===== config.mk =====
export PLATFORM = ihp-sg13g2
export DESIGN_NAME = seq_divider16_flat
export DESIGN_NICKNAME = d
export VERILOG_FILES = /design/src/rtl/seq_divider16_if.sv /design/src/rtl/seq_divider16.sv /design/src/flat_wrapper.sv
export SDC_FILE = /design/constraint.sdc
export NUM_CORES = 1
export LEC_CHECK = 0
export ABC_AREA = 1
export BUFFER_PORTS_ARGS = -buffer_cell sg13g2_buf_2
export CAP_MARGIN = 20
export CORE_ASPECT_RATIO = 0.8
export CORE_MARGIN = 17
export CORE_UTILIZATION = 55
export CTS_BUF_LIST = sg13g2_buf_2
export CTS_CLUSTER_SIZE = 7
export DETAILED_ROUTE_END_ITERATION = 10
export PLACE_DENSITY = 0.79
export SYNTH_ARGS = -nofsm -noshare
export SYNTH_HDL_FRONTEND = slang
export SYNTH_SLANG_ARGS = --single-unit

===== constraint.sdc =====
create_clock -name clk -period 1.95 [get_ports clk]
set_input_delay 0.0975 -clock clk [delete_from_list [all_inputs] [get_ports clk]]
set_output_delay 0.0975 -clock clk [all_outputs]
set_load 0.01 [all_outputs]

===== src/rtl/seq_divider16_if.sv =====
// Handshake/bus bundle for seq_divider16.
// master: operand producer / result consumer. slave: the divider.
// Signals: in_valid/in_ready + dividend/divisor (operand side),
//          out_valid/out_ready + quotient/remainder/div_by_zero (result side).
// With SIGNED_DIV_EN defined, also carries sign_mode (to divider) and overflow (from divider).
interface seq_divider16_if #(
  parameter int unsigned WIDTH = 16
);
  logic             in_valid;
  logic             in_ready;
  logic [WIDTH-1:0] dividend;
  logic [WIDTH-1:0] divisor;
  logic             out_valid;
  logic             out_ready;
  logic [WIDTH-1:0] quotient;
  logic [WIDTH-1:0] remainder;
  logic             div_by_zero;
`ifdef SIGNED_DIV_EN
  logic             sign_mode;
  logic             overflow;

  modport master (
    output in_valid, dividend, divisor, out_ready, sign_mode,
    input  in_ready, out_valid, quotient, remainder, div_by_zero, overflow
  );
  modport slave (
    input  in_valid, dividend, divisor, out_ready, sign_mode,
    output in_ready, out_valid, quotient, remainder, div_by_zero, overflow
  );
`else
  modport master (
    output in_valid, dividend, divisor, out_ready,
    input  in_ready, out_valid, quotient, remainder, div_by_zero
  );
  modport slave (
    input  in_valid, dividend, divisor, out_ready,
    output in_ready, out_valid, quotient, remainder, div_by_zero
  );
`endif
endinterface


===== src/rtl/seq_divider16.sv =====
// Sequential restoring divider: one quotient bit per cycle, valid/ready on both sides.
// Ports: clk, rst (synchronous, active high), bus (seq_divider16_if.slave).
// Optional macro SIGNED_DIV_EN: adds sign_mode/overflow; two's-complement operands are
// divided as magnitudes and the signs are fixed up in the final iteration.
module seq_divider16 #(
  parameter int unsigned WIDTH = 16
) (
  input  logic           clk,
  input  logic           rst,
  seq_divider16_if.slave bus
);

  localparam int unsigned CNT_W = $clog2(WIDTH + 1);

  typedef enum logic [1:0] {IDLE, RUN, DONE} state_e;

  state_e             state_q, state_d;
  logic               in_ready_q, in_ready_d;
  logic               out_valid_q, out_valid_d;
  logic [WIDTH-1:0]   quot_q, quot_d;
  logic [WIDTH-1:0]   rem_q, rem_d;
  logic               dbz_q, dbz_d;
  logic [WIDTH-1:0]   pr_q, pr_d;     // partial remainder
  logic [WIDTH-1:0]   qr_q, qr_d;     // dividend bits shifting out / quotient bits shifting in
  logic [WIDTH-1:0]   dvs_q, dvs_d;
  logic [CNT_W-1:0]   cnt_q, cnt_d;

  logic [WIDTH:0]     shifted;
  logic [WIDTH+1:0]   trial;
  logic               fit;
  logic [WIDTH-1:0]   pr_next;
  logic [WIDTH-1:0]   qr_next;
  logic [WIDTH-1:0]   a_mag;
  logic [WIDTH-1:0]   b_mag;

`ifdef SIGNED_DIV_EN
  logic               ovf_q, ovf_d;
  logic               ovf_pend_q, ovf_pend_d;
  logic               qneg_q, qneg_d;
  logic               rneg_q, rneg_d;
  logic               a_neg, b_neg, ovf_case;
`endif

  // Operand magnitudes fed to the unsigned core
  always_comb begin
`ifdef SIGNED_DIV_EN
    a_neg    = bus.sign_mode & bus.dividend[WIDTH-1];
    b_neg    = bus.sign_mode & bus.divisor[WIDTH-1];
    a_mag    = a_neg ? WIDTH'(-bus.dividend) : bus.dividend;
    b_mag    = b_neg ? WIDTH'(-bus.divisor)  : bus.divisor;
    ovf_case = bus.sign_mode && (bus.dividend == {1'b1, {(WIDTH-1){1'b0}}}) && (&bus.divisor);
`else
    a_mag = bus.dividend;
    b_mag = bus.divisor;
`endif
  end

  // One restoring step; extra top bit of trial acts as the borrow/sign
  always_comb begin
    shifted = {pr_q, qr_q[WIDTH-1]};
    trial   = {1'b0, shifted} - {2'b00, dvs_q};
    fit     = ~trial[WIDTH+1];
    pr_next = fit ? trial[WIDTH-1:0] : shifted[WIDTH-1:0];
    qr_next = {qr_q[WIDTH-2:0], fit};
  end

  // Next-state and output logic
  always_comb begin
    state_d     = state_q;
    in_ready_d  = in_ready_q;
    out_valid_d = out_valid_q;
    quot_d      = quot_q;
    rem_d       = rem_q;
    dbz_d       = dbz_q;
    pr_d        = pr_q;
    qr_d        = qr_q;
    dvs_d       = dvs_q;
    cnt_d       = cnt_q;
`ifdef SIGNED_DIV_EN
    ovf_d       = ovf_q;
    ovf_pend_d  = ovf_pend_q;
    qneg_d      = qneg_q;
    rneg_d      = rneg_q;
`endif
    unique case (state_q)
      IDLE: begin
        if (bus.in_valid && in_ready_q) begin
          in_ready_d = 1'b0;
`ifdef SIGNED_DIV_EN
          ovf_d      = 1'b0;
          ovf_pend_d = ovf_case;
          qneg_d     = a_neg ^ b_neg;
          rneg_d     = a_neg;
`endif
          if (bus.divisor == '0) begin
            state_d     = DONE;
            out_valid_d = 1'b1;
            quot_d      = '1;
            rem_d       = bus.dividend;
            dbz_d       = 1'b1;
          end else begin
            state_d = RUN;
            dbz_d   = 1'b0;
            pr_d    = '0;
            qr_d    = a_mag;
            dvs_d   = b_mag;
            cnt_d   = CNT_W'(WIDTH);
          end
        end
      end
      RUN: begin
        pr_d  = pr_next;
        qr_d  = qr_next;
        cnt_d = cnt_q - CNT_W'(1);
        if (cnt_q == CNT_W'(1)) begin
          state_d     = DONE;
          out_valid_d = 1'b1;
`ifdef SIGNED_DIV_EN
          quot_d = qneg_q ? WIDTH'(-qr_next) : qr_next;
          rem_d  = rneg_q ? WIDTH'(-pr_next) : pr_next;
          ovf_d  = ovf_pend_q;
`else
          quot_d = qr_next;
          rem_d  = pr_next;
`endif
        end
      end
      DONE: begin
        if (bus.out_ready) begin
          state_d     = IDLE;
          out_valid_d = 1'b0;
          in_ready_d  = 1'b1;
        end
      end
      default: begin
        state_d     = IDLE;
        in_ready_d  = 1'b1;
        out_valid_d = 1'b0;
      end
    endcase
  end

  // State register with synchronous reset
  always_ff @(posedge clk) begin
    if (rst) begin
      state_q     <= IDLE;
      in_ready_q  <= 1'b1;
      out_valid_q <= 1'b0;
      quot_q      <= '0;
      rem_q       <= '0;
      dbz_q       <= 1'b0;
      pr_q        <= '0;
      qr_q        <= '0;
      dvs_q       <= '0;
      cnt_q       <= '0;
`ifdef SIGNED_DIV_EN
      ovf_q       <= 1'b0;
      ovf_pend_q  <= 1'b0;
      qneg_q      <= 1'b0;
      rneg_q      <= 1'b0;
`endif
    end else begin
      state_q     <= state_d;
      in_ready_q  <= in_ready_d;
      out_valid_q <= out_valid_d;
      quot_q      <= quot_d;
      rem_q       <= rem_d;
      dbz_q       <= dbz_d;
      pr_q        <= pr_d;
      qr_q        <= qr_d;
      dvs_q       <= dvs_d;
      cnt_q       <= cnt_d;
`ifdef SIGNED_DIV_EN
      ovf_q       <= ovf_d;
      ovf_pend_q  <= ovf_pend_d;
      qneg_q      <= qneg_d;
      rneg_q      <= rneg_d;
`endif
    end
  end

  assign bus.in_ready    = in_ready_q;
  assign bus.out_valid   = out_valid_q;
  assign bus.quotient    = quot_q;
  assign bus.remainder   = rem_q;
  assign bus.div_by_zero = dbz_q;
`ifdef SIGNED_DIV_EN
  assign bus.overflow    = ovf_q;
`endif

endmodule


===== src/flat_wrapper.sv =====
// flat-port wrapper written by rule: the top's interface ports become plain ports
module seq_divider16_flat 
#(
  parameter int unsigned WIDTH = 16
)
  (clk, rst, bus_in_valid, bus_dividend, bus_divisor, bus_out_ready, bus_in_ready, bus_out_valid, bus_quotient, bus_remainder, bus_div_by_zero);
  seq_divider16_if #(.WIDTH(WIDTH)) bus_i ();
  input  logic clk;
  input  logic rst;
  input wire logic [$bits(bus_i.in_valid)-1:0] bus_in_valid;
  input wire logic [$bits(bus_i.dividend)-1:0] bus_dividend;
  input wire logic [$bits(bus_i.divisor)-1:0] bus_divisor;
  input wire logic [$bits(bus_i.out_ready)-1:0] bus_out_ready;
  output wire logic [$bits(bus_i.in_ready)-1:0] bus_in_ready;
  output wire logic [$bits(bus_i.out_valid)-1:0] bus_out_valid;
  output wire logic [$bits(bus_i.quotient)-1:0] bus_quotient;
  output wire logic [$bits(bus_i.remainder)-1:0] bus_remainder;
  output wire logic [$bits(bus_i.div_by_zero)-1:0] bus_div_by_zero;
  assign bus_i.in_valid = bus_in_valid;
  assign bus_i.dividend = bus_dividend;
  assign bus_i.divisor = bus_divisor;
  assign bus_i.out_ready = bus_out_ready;
  assign bus_in_ready = bus_i.in_ready;
  assign bus_out_valid = bus_i.out_valid;
  assign bus_quotient = bus_i.quotient;
  assign bus_remainder = bus_i.remainder;
  assign bus_div_by_zero = bus_i.div_by_zero;
  seq_divider16 #(.WIDTH(WIDTH)) u_core (.clk(clk), .rst(rst), .bus(bus_i));
endmodule

==> flow_summary.json, run 1 <==
{
  "fin_crit_ns": 2.05,
  "relSlewSlack_pct": 85.5,
  "die_h_um": 147,
  "fin_crit_sh_pct": 105,
  "drv_fanout": 1,
  "drtAntennaViolNets": 0,
  "drt-initial-drc-count": 338,
  "post-route-drc-count": 0,
  "synth_mux_area_share_pct": 0,
  "status": "complete, but fails checks",
  "hp-class": "in -> reg",
  "cp.required_ns": 2.16,
  "r2r_start": "u_core.dvs_q[0]$_SDFFE_PP0P_",
  "drive_gt1_share_pct": 15.6,
  "numCtsBuffers": 17,
  "cts_root_buffer": "buf_2",
  "min_from": "bus_dividend[8]",
  "synth_area_mm2": 0.00878,
  "routedWlPerCell_um": 22.1,
  "port_buffers": 70,
  "crit_type": "reg -> reg",
  "syn-mean-instance-area_um2": 14.4,
  "taps": 0,
  "final_common_cell": "buf_1",
  "grt_pass1_vias": 4939,
  "coreArea_mm2": 0.0154,
  "htreeDepth": 4,
  "io_pins": 71,
  "register_area_mm2": 0.00441,
  "peakVddDrop_mv": 9.39,
  "start_util_pct": 56.9,
  "cp_slowest_cell": "dfrbpq_2",
  "cts_buffer_depth": 2,
  "p_per_area_mw_per_mm2": 562,
  "dr.pass1.iters": 4,
  "fin_ws_ns": -0.104,
  "cp_data_arrival_time_ns": 2.26,
  "startpoint": "u_core.dvs_q[0]$_SDFFE_PP0P_",
  "ys_seq_area_share_pct": 50.2,
  "place_congestion": 0.531,
  "drv_cap": 0,
  "clock_sinks": 90,
  "crit_top_cell": "nand2_2",
  "violations": "max-fanout violations, negative setup slack",
  "place_hpwl_um": 14300,
  "postPlaceCellArea_mm2": 0.0102,
  "grt.total_usage_pct": 10.6,
  "rsz0062_at_grt": "true",
  "ys_seq_elements": 90,
  "route.detailed.vias_per_inst": 5.47,
  "start_kind": "flop",
  "grt-ovfl-total": 0,
  "area_delta_synth_final_pct": 29.8,
  "cp-end-kind": "flop",
  "fin_area_mm2": 0.0114,
  "worst_pin_slew_ns": 0.363,
  "n_fill_cell": 741,
  "synth_xor_area_share_pct": 2.48,
  "die_x_um": 175,
  "setup_violations": 28,
  "fmax_ghz": 0.487,
  "yosys.area_share.simple_pct": 26.6,
  "grt_first_pass_wirelength_um": 31600,
  "rows": 29,
  "cts_tree": "done",
  "multiInputGateArea_mm2": 0.00390,
  "synth_comb_area_leader": "simple AND/OR/NAND/NOR gates",
  "critPathTopFamily": "simple AND/OR/NAND/NOR gates",
  "synthCells": 609,
  "n_antenna_cell": 0,
  "synth_compound_area_share_pct": 14.7,
  "clkTransAtPathRegs_ns": 0.08,
  "mostFrequentLayoutCells": "112 x buf_1, 99 x nor2_1, 92 x buf_2",
  "cpPeakStageDelay_ns": 0.22,
  "ys_types": 23,
  "wirelength_um": 20000,
  "p_leak_nw": 307,
  "grt_max_degree": 17,
  "finalMaxSlewViolations": 0,
  "ys_warn_count": 1,
  "critPathMaxFanout": 5,
  "hold_violations": 0,
  "antenna_found_initial": 0,
  "clk_latency_ns": 0.33,
  "die_area_mm2": 0.0258,
  "critical_path_buf_inv_count": 3,
  "nNetsFinal": 938,
  "tns_ns": -1.09,
  "postSynth.topFlopCell": "dfrbpq_1",
  "via_count": 4955,
  "finalClockSkew_ns": 0.0146,
  "totalPowerFinal_mw": 6.41
}
state kept, by name, indices dropped and copies added (netlist names):
register and count:
u_core.dvs_q 16, u_core.bus.div_by_zero 1, u_core.bus.quotient 16, u_core.cnt_q 5, u_core.bus.in_ready 1, u_core.qr_q 16
u_core.pr_q 16, u_core.state_q 2, u_core.bus.remainder 16, u_core.bus.out_valid 1
logic make-up (layout without fill, tap and decap cells):
family          count (synthesis)  in the layout
buf+inv                        78            286
simple gates                  283            283
xor+xnor                       15             15
other cells                     1             90
compound gates                142            142
flops                          90             90
worst reg2reg max path: cells and delay by family (launching register included):
family	cells	stage delay (ns)
AOI/OAI and AO/OA	2	0.25
buffers and inverters	3	0.27
DFF	1	0.22
and+or+nand+nor	20	1.22
worst paths after layout:
| path | cells after the start | slack (ns) | endpoint |
|---|---|---|---|
| min | 4 | 0.05 | u_core.qr_q[8]$_SDFFE_PP0P_ |
| max reg2reg | 25 | -0.10 | u_core.bus.remainder[5]$_SDFFE_PP0P_ |
| max | 25 | -0.10 | u_core.bus.remainder[5]$_SDFFE_PP0P_ |
| min reg2reg | 2 | 0.31 | u_core.bus.out_valid$_SDFFE_PP0P_ |
synth_stat cells, types with 2 or more instances:
library cell,count,area (um2)
nand2_2,22,240
xor2_1,6,87.1
dfrbpq_1,90,4410
nand2_1,62,450
nor2b_1,37,336
nor2_1,100,726
inv_1,45,245
o21ai_1,66,599
nor2_2,4,43.5
nand2b_1,8,72.6
xnor2_1,9,131
inv_2,2,14.5
buf_8,2,47.2
nand3_1,9,81.6
nor3_1,34,308
a21oi_1,75,680
buf_1,29,210
nor4_1,4,43.5
repair_timing:
action,4_1_cts,5_1_grt
hold buffers,18,7
hold endpoints to repair,20,7
pin swaps,4,17
setup endpoints to repair,24,34
resized for setup,3,22
setup buffers,71,14
metrics by stage:
| stage | hold WS [ns] | cells | setup slack (ns) | util (%) |
|---|---|---|---|---|
| final | 0.0486 | 906 | -0.104 | 73.9 |
| after global routing | 0.00170 | 906 | -0.299 | 73.9 |
| after CTS | 0.00255 | 902 | -0.0109 | 72.7 |
| after detailed placement | 0.272 | 791 | -0.0639 | 66.2 |
| after global placement | 0.266 | 791 | 0.00991 | 66.2 |
| after floorplan | 0.197 | 698 | 0.206 | - |
per-layer routing:
layer   track usage (%)  wire length (um)  vias up
Metal3             15.5              8310      168
Metal2             27.6             10400     2241
Metal5                0                 0        -
Metal4            0.834              1300        0
Metal1                -                 -     2546
final cells by class:
class	count	share of cell area, %
repair buffers	216	17.4
tie cells	90	5.73
multi-input cells	440	34.3
flip-flops and latches	90	38.7
inverters	47	2.31
clock inverters	6	0.287
clock buffers	17	1.35
report_power, final:
part	switching (mW)	internal, mW
Sequential	0.243	3.20
Clock	0.403	0.180
Combinational	1.41	0.967
Total	2.06	4.35
No activity file was read; power rests on OpenSTA's default activity.
==> run 2, diff against run 1 <==
--- a/config.mk
+++ b/config.mk
@@ -5,7 +5,6 @@
 export SDC_FILE = /design/constraint.sdc
 export NUM_CORES = 1
 export LEC_CHECK = 0
-export ABC_AREA = 1
 export BUFFER_PORTS_ARGS = -buffer_cell sg13g2_buf_2
 export CAP_MARGIN = 20
 export CORE_ASPECT_RATIO = 0.8
==> run 2 against run 1 <==
The flow still finishes with violations (max-fanout violations, negative setup slack). Non-clock buffer count down 30. Register-to-register slack gained 0.08 ns. Via count rose by 12%. Flip-flop and latch count is the same. Count of clock-buffer cells in the layout unchanged.
==> flow_summary.json, run 2 <==
{
  "place_hpwl_um": 16400,
  "synth_commonest_cells": "90 x dfrbpq_1, 83 x nand2_1, 82 x nor2_1, 66 x o21ai_1, 57 x nor3_1",
  "fin_crit_sh_pct": 101,
  "hp-class": "in -> reg",
  "io_pins": 71,
  "mostFrequentLayoutCells": "97 x buf_2, 90 x tiehi, 81 x nand2_1, 81 x nor2_1, 81 x dfrbpq_1",
  "crit_type": "reg -> reg",
  "yosysMostFrequentCell": "dfrbpq_1",
  "clk_latency_ns": 0.34,
  "via_count": 5570,
  "final_common_cell": "buf_2",
  "synth_area_mm2": 0.00978,
  "grt_pass1_vias": 5435,
  "postSynth.topFlopCell": "dfrbpq_1",
  "fin_crit_ns": 1.97,
  "totalPowerFinal_mw": 5.51,
  "yosys.area.top_type": "dfrbpq_1",
  "grt.total_usage_pct": 10.3,
  "ys_types": 35,
  "pwr-share-seq_pct": 54.0,
  "drv_cap": 0,
  "cp_data_arrival_time_ns": 2.20,
  "fin_cells": 927,
  "worst_pin_slew_ns": 0.338,
  "power.switching_mw": 1.62,
  "violations": "max-fanout violations, negative setup slack",
  "rr_worst_depth": 12,
  "whs_ns": 0.0378,
  "routedWlPerCell_um": 23.6,
  "cts_tree": "done",
  "rsz0062_at_grt": "true",
  "synthCells": 681,
  "n_fill_cell": 858,
  "peakVddDrop_mv": 14.5,
  "die_x_um": 183,
  "intPower_mw": 3.89,
  "comb_power_share_pct": 35.3,
  "critPathMaxFanout": 3,
  "ys_warn_count": 1,
  "taps": 0,
  "post-route-util_pct": 69.3,
  "start_util_pct": 56.1,
  "die_area_mm2": 0.0281,
  "fin_ws_ns": -0.0220,
  "dp_slack_ns": 0.00103,
  "grt-ovfl-total": 0,
  "clock_sinks": 90,
  "grt_first_pass_wirelength_um": 34300,
  "clkTransAtPathRegs_ns": 0.08,
  "relSlewSlack_pct": 86.5,
  "die_h_um": 153,
  "synthTopCellsByArea": "dfrbpq_1 45%, nand2_1 6.2%, o21ai_1 6.1%",
  "swShare_pct": 29.5,
  "dr.pass1.iters": 5,
  "route.detailed.vias_per_inst": 6.01,
  "area_delta_synth_final_pct": 23.6,
  "grt_max_degree": 17,
  "drt-initial-drc-count": 475,
  "post-route-drc-count": 0,
  "nNetsFinal": 959,
  "rows": 31,
  "status": "complete, but fails checks",
  "drv_fanout": 1,
  "setup_violations": 2,
  "port_buffers": 70,
  "cp-end-kind": "flop",
  "finalMaxSlewViolations": 0,
  "drive_gt1_share_pct": 14.8,
  "finalClockSkew_ns": 0.0131,
  "hold_depth": 5,
  "fmax_ghz": 0.507,
  "cts_buffer_depth": 2,
  "p_per_area_mw_per_mm2": 456,
  "place_congestion": 0.528,
  "ys_seq_area_share_pct": 45.1,
  "hold_violations": 0,
  "syn-mean-instance-area_um2": 14.4,
  "clkPwrFrac_pct": 10.6,
  "numCtsBuffers": 17,
  "yosysTopAreaCellShare_pct": 45.1,
  "p_leak_nw": 399,
  "wirelength_um": 21800,
  "start_kind": "flop",
  "htreeDepth": 4,
  "antenna_found_initial": 0,
  "coreArea_mm2": 0.0174,
  "cp.required_ns": 2.18,
  "drtAntennaViolNets": 0,
  "placed_cells": 864,
  "cts_root_buffer": "buf_2",
  "ys_seq_elements": 90,
  "n_antenna_cell": 0
}
run 2: cell types whose count changed in the layout (fill, tap and decap cells not counted), sizes merged, moves of 11 or more:
cell / before / now
a221oi: 1 / 15
xnor2: 9 / 20
a21o: 0 / 16
a21oi: 75 / 47
nor3: 34 / 57
inv: 53 / 28
buf: 208 / 181
and2: 1 / 25
nand2b: 8 / 23
nor2b: 37 / 14
nor2: 104 / 82
run 2: worst paths after layout:
check	from	endpoint	slack, ns
max	u_core.pr_q[5]$_SDFFE_PP0P_	u_core.bus.remainder[11]$_SDFFE_PP0P_	-0.02
min	bus_dividend[5]	u_core.bus.remainder[5]$_SDFFE_PP0P_	0.04
max reg2reg	u_core.pr_q[5]$_SDFFE_PP0P_	u_core.bus.remainder[11]$_SDFFE_PP0P_	-0.02
min reg2reg	u_core.bus.out_valid$_SDFFE_PP0P_	u_core.bus.out_valid$_SDFFE_PP0P_	0.30
run 2: cell type report:
| class | count | area [um2] | area share [%] |
|---|---|---|---|
| Clock buffer | 17 | 154 | 1.28 |
| Clock inverter | 6 | 32.7 | 0.270 |
| Inverter | 22 | 120 | 0.990 |
| Multi-Input combinational cell | 516 | 4910 | 40.6 |
| Sequential cell | 90 | 4430 | 36.6 |
| Tie cell | 90 | 653 | 5.40 |
| Timing Repair Buffer | 186 | 1800 | 14.9 |
run 2: cell families after synthesis:
family / count (synthesis) / share of synthesized area, %
and+or+nand+nor: 341 / 29.9
AOI/OAI and AO/OA: 149 / 15.6
DFF: 90 / 45.1
buffers and inverters: 74 / 5.51
xor gates and xnor gates: 25 / 3.71
muxes: 1 / 0.186
other: 1 / 0.0742
run 2: stage by stage:
stage	area (um2)	TNS (ns)
floorplan	10400	0
global placement	11200	0
detailed placement	11200	0
CTS	11700	0
global route	12100	-1.19
finish	12100	-0.0299
run 2: power groups by stage:
stage	Sequential (mW)	Combinational (mW)	Clock, mW
floorplan	2.99	1.17	0
global placement	3.02	1.58	0
detailed placement	3.03	1.63	0
CTS	2.97	1.67	0.600
global route	2.99	2.13	0.679
finish	2.98	1.95	0.586
run 2: repair_timing:
action	4_1_cts	5_1_grt
setup buffers	0	18
hold buffers	19	3
resized for setup	1	32
hold endpoints to repair	20	3
pin swaps	1	19
setup endpoints to repair	1	30
run 2: worst max-delay path, cell delays in order (launching register included):
cell	delay (ns)
dfrbpq_2	0.21
nor2b_2	0.14
o21ai_1	0.15
buf_1	0.11
or4_1	0.19
o21ai_1	0.13
a221oi_1	0.10
o21ai_1	0.15
nand3_1	0.19
buf_2	0.14
or3_2	0.18
nand4_1	0.06
a21o_1	0.11
run 2: routing by layer:
metal | global-route usage [%] | share of wire [%] | routed length [um]
Metal2 | 25.7 | 51 | 11100
Metal3 | 16.1 | 42 | 9190
Metal4 | 0.750 | 7.0 | 1520
Metal5 | 0 | 0.25 | 54
==> run 3, diff against run 2 <==
--- a/config.mk
+++ b/config.mk
@@ -17,3 +17,4 @@
 export SYNTH_ARGS = -nofsm -noshare
 export SYNTH_HDL_FRONTEND = slang
 export SYNTH_SLANG_ARGS = --single-unit
+export TNS_END_PERCENT = 50
==> constraint.sdc (replaced) <==
create_clock -name clk -period 2 [get_ports clk]
set_input_delay 0.1 -clock clk [delete_from_list [all_inputs] [get_ports clk]]
set_output_delay 0.1 -clock clk [all_outputs]
set_load 0.01 [all_outputs]
==> run 3 against run 2 <==
The flow finishes with violations (max-fanout violations). Final cell count fell by 1.8%. Worst hold slack got worse by 0.012 ns. Critical path depth decreased by 2. Largest cell class unchanged.
==> flow_summary.json, run 3 (same netlist as run 2, synthesis figures left out) <==
{
  "clk_latency_ns": 0.35,
  "clkTransAtPathRegs_ns": 0.09,
  "post-route-drc-count": 0,
  "grt.total_usage_pct": 10.2,
  "drv_cap": 0,
  "route.detailed.vias_per_inst": 6.04,
  "totalPowerFinal_mw": 5.17,
  "dr.pass1.iters": 5,
  "io_pins": 71,
  "critical_path_buf_inv_count": 0,
  "register_area_mm2": 0.00442,
  "routedWlPerCell_um": 23.4,
  "taps": 0,
  "dp_slack_ns": -0.00464,
  "cts_tree": "done",
  "start_util_pct": 56.1,
  "n_antenna_cell": 0,
  "finalMaxSlewViolations": 0,
  "p_leak_nw": 406,
  "drv_fanout": 1,
  "cp-end-kind": "flop",
  "status": "complete, but fails checks",
  "grt_max_degree": 17,
  "rsz0062_at_grt": "true",
  "coreArea_mm2": 0.0174,
  "critPathTopFamily": "simple AND/OR/NAND/NOR gates",
  "fin_area_mm2": 0.0119,
  "grt_first_pass_wirelength_um": 33900,
  "cts_buffer_depth": 2,
  "nNetsFinal": 942,
  "postPlaceCellArea_mm2": 0.0111,
  "whs_ns": 0.0258,
  "crit_type": "reg -> reg",
  "die_h_um": 153,
  "mostFrequentLayoutCells": "92 x buf_2, 90 x tiehi, 84 x dfrbpq_1",
  "clock_sinks": 90,
  "p_per_area_mw_per_mm2": 436,
  "cts_root_buffer": "buf_2",
  "hp-class": "in -> reg",
  "multiInputGateArea_mm2": 0.00489,
  "post-route-util_pct": 68.0,
  "fmax_ghz": 0.508,
  "peakVddDrop_mv": 10.6,
  "start_kind": "flop",
  "placed_cells": 849,
  "area_delta_synth_final_pct": 21.3,
  "fin_ws_ns": 0.0300,
  "violations": "max-fanout violations",
  "worst_pin_slew_ns": 0.327,
  "cp_slowest_cell": "dfrbpq_1",
  "fin_cells": 910,
  "place_hpwl_um": 16200,
  "relSlewSlack_pct": 87.0,
  "grt_pass1_vias": 5408,
  "fin_crit_sh_pct": 98.5,
  "drt-initial-drc-count": 382,
  "finalClockSkew_ns": 0.0191,
  "die_x_um": 183,
  "drtAntennaViolNets": 0,
  "htreeDepth": 4,
  "port_buffers": 70,
  "rows": 31,
  "cp.required_ns": 2.22,
  "wirelength_um": 21300,
  "crit_chain": "nand2b_2, o21ai_1, nor4_2, a221oi_1, or4_1, nand3_1, and2_2, a221oi_1, nand3_1, o21ai_1",
  "final_common_cell": "buf_2",
  "place_congestion": 0.527,
  "setup_violations": 0,
  "drive_gt1_share_pct": 13.4,
  "critPathMaxFanout": 5,
  "tns_ns": 0,
  "cp_data_arrival_time_ns": 2.19,
  "via_count": 5497,
  "hold_violations": 0,
  "numCtsBuffers": 17,
  "grt-ovfl-total": 0,
  "antenna_found_initial": 0,
  "cpPeakStageDelay_ns": 0.22,
  "n_fill_cell": 883,
  "die_area_mm2": 0.0281,
  "fin_crit_ns": 1.97
}
[run 3: worst reg2reg max path: stages (launching register included)]
cell      delay, ns
dfrbpq_1       0.22
nand2b_2       0.13
o21ai_1        0.21
nor4_2         0.09
a221oi_1       0.21
or4_1          0.22
nand3_1        0.20
and2_2         0.16
a221oi_1       0.20
nand3_1        0.11
o21ai_1        0.10
[run 3: path summary, 6_finish.rpt]
check,from,slack [ns],depth (start not counted),endpoint
max,u_core.pr_q[4]$_SDFFE_PP0P_,0.03,10,u_core.bus.remainder[13]$_SDFFE_PP0P_
min,bus_dividend[10],0.03,4,u_core.bus.remainder[10]$_SDFFE_PP0P_
max reg2reg,u_core.pr_q[4]$_SDFFE_PP0P_,0.03,10,u_core.bus.remainder[13]$_SDFFE_PP0P_
min reg2reg,u_core.bus.out_valid$_SDFFE_PP0P_,0.30,2,u_core.bus.out_valid$_SDFFE_PP0P_
[run 3: report_power, final]
group	total (mW)	internal [mW]	switching (mW)
Combinational	1.68	0.690	0.993
Clock	0.581	0.176	0.406
Sequential	2.90	2.76	0.139
Total	5.17	3.63	1.54
[run 3: what timing repair did]
action                                  in CTS  in global routing
hold buffers                                20                  2
cloned                                       0                  0
hold endpoints to repair                    21                  3
setup buffers                                0                 16
endpoints found under the setup margin      11                 32
pin swaps                                    0                 22
resized for setup                            3                 18
[run 3: cell type report]
type	instances	share of cell area, %
Inverter	22	1.01
Sequential cell	90	37.3
Clock inverter	6	0.275
Timing Repair Buffer	169	13.4
Clock buffer	17	1.30
Multi-Input combinational cell	516	41.2
Tie cell	90	5.51
[run 3: metal layers]
layer | part of all wire (%) | wire length (um) | GRT usage [%]
Metal3 | 43 | 9120 | 16.2
Metal2 | 50 | 10700 | 25.2
Metal5 | 0.15 | 33 | 0
Metal4 | 7.0 | 1490 | 0.463
